## src/rtl/alu_serial_pkg.sv

```systemverilog
// Shared definitions for the bit-serial ALU sequencer: op codes, FSM states, counter sizing.
package alu_serial_pkg;

  localparam logic [2:0] OP_H0  = 3'b000;
  localparam logic [2:0] OP_H1  = 3'b001;
  localparam logic [2:0] OP_H2  = 3'b010;
  localparam logic [2:0] OP_H3  = 3'b011;
  localparam logic [2:0] OP_ADD = 3'b100;
  localparam logic [2:0] OP_SUB = 3'b101;
  localparam logic [2:0] OP_MAX = 3'b101;

  typedef enum logic [1:0] {IDLE, RUN, DONE} state_t;

  function automatic int cnt_w(input int w);
    return (w < 2) ? 1 : $clog2(w);
  endfunction

endpackage

```

## src/rtl/alu_serial_ctrl.sv

```systemverilog
// Bit-serial sequencer around an external 1-bit ALU slice; LSB-first, WIDTH cycles per op.
// Optional ALU_SERIAL_ERR_EN: adds err output and fast-rejects op codes above OP_MAX.
module alu_serial_ctrl
  import alu_serial_pkg::*;
#(
  parameter int WIDTH = 8
) (
  input  logic             clk,
  input  logic             rst_n,
  input  logic             start_valid,
  output logic             start_ready,
  input  logic [2:0]       op,
  input  logic [WIDTH-1:0] a,
  input  logic [WIDTH-1:0] b,
  output logic [2:0]       sel,
  output logic             a_bit,
  output logic             b_bit,
  output logic             cin_bit,
  input  logic             slice_out,
  input  logic             slice_cout,
  output logic             res_valid,
  input  logic             res_ready,
  output logic [WIDTH-1:0] result,
  output logic             carry,
`ifdef ALU_SERIAL_ERR_EN
  output logic             err,
`endif
  output logic             zero
);

  localparam int CW = cnt_w(WIDTH);

  state_t           state_q, state_d;
  logic [2:0]       op_q, op_d;
  logic [WIDTH-1:0] a_sh_q, a_sh_d, b_sh_q, b_sh_d, res_q, res_d;
  logic [CW-1:0]    cnt_q, cnt_d;
  logic             carry_q, carry_d;
`ifdef ALU_SERIAL_ERR_EN
  logic             err_q, err_d;
`endif

  always_ff @(posedge clk or negedge rst_n) begin
    if (!rst_n) begin
      state_q <= IDLE;
      op_q    <= '0;
      a_sh_q  <= '0;
      b_sh_q  <= '0;
      res_q   <= '0;
      cnt_q   <= '0;
      carry_q <= 1'b0;
`ifdef ALU_SERIAL_ERR_EN
      err_q   <= 1'b0;
`endif
    end else begin
      state_q <= state_d;
      op_q    <= op_d;
      a_sh_q  <= a_sh_d;
      b_sh_q  <= b_sh_d;
      res_q   <= res_d;
      cnt_q   <= cnt_d;
      carry_q <= carry_d;
`ifdef ALU_SERIAL_ERR_EN
      err_q   <= err_d;
`endif
    end
  end

  always_comb begin
    state_d = state_q;
    op_d    = op_q;
    a_sh_d  = a_sh_q;
    b_sh_d  = b_sh_q;
    res_d   = res_q;
    cnt_d   = cnt_q;
    carry_d = carry_q;
`ifdef ALU_SERIAL_ERR_EN
    err_d   = err_q;
`endif
    case (state_q)
      IDLE: if (start_valid) begin
        op_d    = op;
        a_sh_d  = a;
        b_sh_d  = b;
        res_d   = '0;
        cnt_d   = '0;
        carry_d = (op == OP_SUB);
        state_d = RUN;
`ifdef ALU_SERIAL_ERR_EN
        if (op > OP_MAX) begin
          carry_d = 1'b0;
          err_d   = 1'b1;
          state_d = DONE;
        end
`endif
      end
      RUN: begin
        res_d   = {slice_out, res_q[WIDTH-1:1]};
        carry_d = slice_cout;
        a_sh_d  = a_sh_q >> 1;
        b_sh_d  = b_sh_q >> 1;
        cnt_d   = cnt_q + CW'(1);
        if (cnt_q == CW'(WIDTH - 1)) state_d = DONE;
      end
      DONE: if (res_ready) begin
        state_d = IDLE;
`ifdef ALU_SERIAL_ERR_EN
        err_d   = 1'b0;
`endif
      end
      default: state_d = IDLE;
    endcase
  end

  // Slice drives are forced to zero outside RUN so the mux sees a quiet input.
  assign start_ready = (state_q == IDLE);
  assign res_valid   = (state_q == DONE);
  assign sel         = (state_q == RUN) ? op_q : 3'b000;
  assign a_bit       = (state_q == RUN) & a_sh_q[0];
  assign b_bit       = (state_q == RUN) & (b_sh_q[0] ^ (op_q == OP_SUB));
  assign cin_bit     = (state_q == RUN) & carry_q;
  assign result      = res_q;
  assign carry       = carry_q & ((op_q == OP_ADD) | (op_q == OP_SUB));
  assign zero        = (res_q == '0);
`ifdef ALU_SERIAL_ERR_EN
  assign err         = err_q;
`endif

endmodule

```

## config.mk

```make
export PLATFORM = ihp-sg13g2
export DESIGN_NAME = alu_serial_ctrl
export DESIGN_NICKNAME = d
export VERILOG_FILES = /design/src/rtl/alu_serial_pkg.sv /design/src/rtl/alu_serial_ctrl.sv
export SDC_FILE = /design/constraint.sdc
export NUM_CORES = 1
export LEC_CHECK = 0
export BUFFER_PORTS_ARGS = -buffer_cell sg13g2_buf_4
export CAP_MARGIN = 20
export CORE_MARGIN = 30
export CORE_UTILIZATION = 45
export CTS_CLUSTER_SIZE = 5
export DETAILED_ROUTE_END_ITERATION = 7
export GPL_ROUTABILITY_DRIVEN = 0
export GPL_TIMING_DRIVEN = 1
export PLACE_DENSITY_LB_ADDON = 0.08
export SETUP_SLACK_MARGIN = 0.1
export SLEW_MARGIN = 20
export SYNTH_ARGS = -nofsm -noshare
export SYNTH_HDL_FRONTEND = slang
export SYNTH_SLANG_ARGS = --single-unit
```

## constraint.sdc

```tcl
create_clock -name clk -period 0.9 [get_ports clk]
set_input_delay 0.09 -clock clk [delete_from_list [all_inputs] [get_ports clk]]
set_output_delay 0.09 -clock clk [all_outputs]
set_load 0.02 [all_outputs]
```

Word level (Yosys, flattened, before mapping)
Cells that the tools add are included.

$add $sub $neg: 1. Eq/ne operators: 9. Muxes and demuxes: 15. Bitwise operators: 6. Reductions and logical operators: 6.

Operators with widths (count): one-hot mux 8 bit (2 select lines) (3); 2-to-1 mux 8 bit (3); == test 3 bit (second input constant) (4); logical NOT 8 bit (1); 2-to-1 mux 2 bit (3); 2-to-1 mux 3 bit (2); one-hot mux 2 bit (3 select lines) (1); one-hot mux 3 bit (2 select lines) (1); bitwise AND 1 bit (4); != test 2 bit (second input constant) (2); AND reduction 2 bit (2); adder 3 x 1 -> 3 bit (second input constant) (1); AND reduction 3 bit (1); == test 2 x 1 -> 1 bit (second input constant) (1); == test 2 bit (second input constant) (1); logical NOT 2 bit (1); != test 2 x 1 -> 1 bit (second input constant) (1); one-hot mux 1 bit (2 select lines) (1); nonzero test 2 bit (1); 2-to-1 mux 1 bit (1); OR 1 bit (1); bitwise XOR 1 bit (1).

Register bits after elaboration: 33. Bits of input ports: 25. Output and inout bits: 18. Logic and storage cells: 44.

Longest topological paths before layout
Depth after elaboration: 3. Gate-level depth with buffers: 7. Depth with buffers taken out: 4.

Worst setup path before layout
No wires, ideal clock.

Kind: register -> register. Start: register state_q[0]. End: register cnt_q[2]. Library setup time: 0.129 ns. Arrival time: 0.729 ns. Data required time: 0.771 ns. Slack: 0.041 ns. Stages on the path, launching flop included: 7. Path buffers: 3. Period minus slack after synthesis: 0.859 ns. Cells stage by stage: dfrbpq_1 -> buf_16 -> nor2b_2 -> buf_8 -> buf_16 -> nand3_1 -> o21ai_1.

Longest elaborated chain between the ends: 3. Elaborated cells on any way between the ends: 6. Classes of those cells: eq/ne: 2; mux: 1; reduce/logical: 3.

RTL lines: start, declared (line alu_serial_ctrl.sv:33) `state_t state_q, state_d;`; start signal, assigned (line alu_serial_ctrl.sv:55) `state_q <= state_d;`; == test 2 x 1 -> 1 bit or logical NOT 2 bit (tied branches) (line alu_serial_ctrl.sv:79) `case (state_q)`; nonzero test 2 bit (no line) or != test 2 bit (tied branches); AND reduction 2 bit (no line); end signal, assigned (line alu_serial_ctrl.sv:60) `cnt_q <= cnt_d;`; end, declared (line alu_serial_ctrl.sv:36) `logic [CW-1:0] cnt_q, cnt_d;`.

Several ways; a longest one is shown, not always the timed one. A chain may end at the register's enable or synchronous reset.

Worst setup path after layout
Start: register state_q[0]. End: register b_sh_q[3].

Longest elaborated chain between the ends: 3. Elaborated cells on any way between the ends: 6. Classes of those cells: eq/ne: 2; mux: 1; reduce/logical: 3.

RTL lines: == test 2 x 1 -> 1 bit or logical NOT 2 bit (tied branches) (line alu_serial_ctrl.sv:79); nonzero test 2 bit (no line) or != test 2 bit (tied branches); AND reduction 2 bit (no line); end signal, assigned (line alu_serial_ctrl.sv:58) `b_sh_q <= b_sh_d;`; end, declared (line alu_serial_ctrl.sv:35) `logic [WIDTH-1:0] a_sh_q, a_sh_d, b_sh_q, b_sh_d, res_q, res_d;`.

Several ways; a longest one is shown, not always the timed one.

==> out/metrics.yaml <==
tns_ps: -589.9
drtPass1Iterations: 4
syn_inst: 168
rsz0062_at_grt: "yes"
drv_fanout: 0
die_y_microns: 141.7
cts.reportedPaths.clkPinSlew_ps: 40
clockBufferDepth: 2
syn-num-nets: 193
nets: 282
vias_per_cell: 5.347
combPwrFrac_pct: 44.5
postRouteAntennaNets: 0
htree_levels: 3
grtUsageTotal_pct: 4.450
intPower_mw: 5.104
final_core_util_pct: 67.96
synth.cell_area_sq_mm: 0.003001
ys_seq_area_share_pct: 53.88
tap_cells: 0
cp.arrival_ps: 1030
fmax_mhz: 1058
pwr-share-clk_pct: 10.8
peakVddDrop_v: 0.02257
cts_root_buf: "buf_4"
seq_power_share_pct: 44.7
hold_viol: 0
cts_made_buffers: 9
startpoint_type: "flip-flop"
drv_slew: 0
crit_type: "reg2reg"
swShare_pct: 27.31
drtIter0Drc: 62
clock_latency_ps: 220
grt_max_degree: 9
power.switching_mw: 1.918
vias: 1401
grt_pass1_vias: 1479
clock_skew_ps: 4.137
yosys_warnings: 1
ys_ff_latch: 33
tritoncts: "built"
diodes: 0
drc: 0
finalSetupViolCount: 23
p_per_area_mw_per_mm2: 1605
io_buffers: 42
crit_required_ps: 980
core_sq_mm: 0.006439
antenna_found_initial: 0
critPathCaptureType: "flip-flop"
routedWlPerCell_microns: 24.43
area_growth_pct: 45.83
dieArea_sq_mm: 0.02007
design_power_total_mw: 7.022
die_w_microns: 141.7
drive_above_1_share_pct: 42.75
critPathMaxFanout: 8
gr-total-overflow: 0
synth.avg_cell_area_sq_um: 17.86
drv_cap: 0
wirelength_microns: 6400
clock-sinks: 33
dp_hpwl_microns: 4687
setup_ws_ps: -45.30
period_needed_ps: 945.3
worstMarginPinSlew_ps: 205.0
placementRows: 21
relSlewSlack_pct: 91.83
timing.final.crit_share_pct: 105.0
status: "complete, but fails checks"
min_path_type: "in2reg"
synthDistinctLibCells: 25
p_leak_nw: 173.2
ios: 43
violations: "negative setup slack"
grt_pass1_wl_microns: 9705
initial_core_util_pct: 46.60
-- power by group through the flow --
stage | Combinational (mW) | Clock (mW) | Sequential [mW]
2_1_floorplan | 1.59 | 0 | 3.14
3_3_place_gp | 2.11 | 0 | 3.13
3_5_place_dp | 2.15 | 0 | 3.15
4_1_cts | 2.89 | 0.787 | 3.13
5_1_grt | 3.35 | 0.852 | 3.18
6_report | 3.12 | 0.759 | 3.14
-- layer usage --
layer / share of wire (%) / up-vias / global-route usage, % / wire length (microns)
Metal1: - / 772 / - / -
Metal2: 58 / 604 / 11.76 / 3692
Metal3: 40 / 25 / 6.631 / 2574
Metal4: 2.1 / 0 / 0 / 133
Metal5: 0 / - / 0 / 0
-- Yosys cell counts --
library cell,instances,area share (%)
nand4_1,1,0.36
nand3b_1,1,0.42
and2_1,21,6.3
o21ai_1,19,5.7
or2_1,1,0.30
nand3_1,1,0.30
dfrbpq_1,33,54
buf_2,1,0.30
a21oi_1,16,4.8
buf_4,4,1.9
a221oi_1,1,0.48
nor4_1,2,0.73
inv_1,12,2.2
buf_16,2,3.0
mux2_1,4,2.4
nor2_2,1,0.36
xor2_1,1,0.48
nor2b_2,1,0.42
nand2_1,17,4.1
nand2b_1,2,0.60
nor2b_1,2,0.60
buf_8,5,3.9
nor2_1,8,1.9
a22oi_1,11,4.0
nor3_1,1,0.30
-- what timing repair did --
| action | 4_1_cts | 5_1_grt |
|---|---|---|
| pin swaps | 27 | 5 |
| hold buffers | 0 | 0 |
| setup buffers | 20 | 5 |
| setup endpoints to repair | 34 | 42 |
| resized for setup | 51 | 17 |
-- layout make-up --
cell class                 instances  area [sq um]
clock buffer                       9         130.6
clock inverter                     7         38.10
fill                             302          2063
inverter                          12         65.32
multi-input combinational        111          1136
sequential                        33          1633
timing repair buffer              90          1374
-- cell families (layout without fill, tap and decap cells) --
group           after synthesis  after routing  synth area share [%]
compound gates               47             47                 15.04
xor+xnor                      1              1                0.4837
buf+inv                      24            118                 11.37
flops                        33             33                 53.88
mux                           4              4                 2.419
simple gates                 59             59                 16.81
-- path summary, 6_finish.rpt --
path | start | to | slack, ps | cells after the start
worst max-delay path | state_q[0] | b_sh_q[3] | -50 | 6
worst min-delay path | slice_cout | carry_q | 50 | 3
worst max register to register | state_q[0] | b_sh_q[3] | -50 | 6
worst min register to register | a_sh_q[1] | a_sh_q[1] | 280 | 2
max in group asynchronous | rst_n | a_sh_q[1] | 530 | 3
min in group asynchronous | rst_n | result[4] | 80 | 1
-- flip-flops by register name, indices dropped and copies added, names as in the netlist --
signal   count
state_q      2
result       8
carry_q      1
b_sh_q       8
cnt_q        3
a_sh_q       8
op_q         3
-- cell usage in the layout, fill, tap and decap left out, types with 2 or more instances in the layout --
cell type and n:
buf_4 43, buf_8 28, dfrbpq_1 24, inv_1 19, o21ai_1 19, buf_1 19
and2_1 16, nand2_1 16, a21oi_1 12, a22oi_1 11, dfrbpq_2 9, buf_2 9
nor2_2 5, and2_2 5, a21oi_2 4, mux2_1 4, nor2_1 4, nor2b_2 3
nor4_2 2
-- stage by stage --
stage | std cells | setup WS [ps] | area [sq um] | hold WS, ps
2_1_floorplan | 168 | 67.55 | 3063 | 187.0
4_1_cts | 257 | -56.50 | 4222 | 41.98
3_5_place_dp | 221 | -19.99 | 3603 | 277.5
5_1_grt | 262 | -93.09 | 4376 | 34.07
6_report | 262 | -45.30 | 4376 | 53.84
3_3_place_gp | 221 | 12.27 | 3603 | 271.4
-- worst max-delay path, cell delays in order, from the launching register on --
cell,delay (ps)
dfrbpq_2,200
buf_4,100
nor2_2,40
or2_2,200
buf_8,110
buf_8,80
o21ai_1,90
Note: power is estimated with default switching activity, not from simulation.
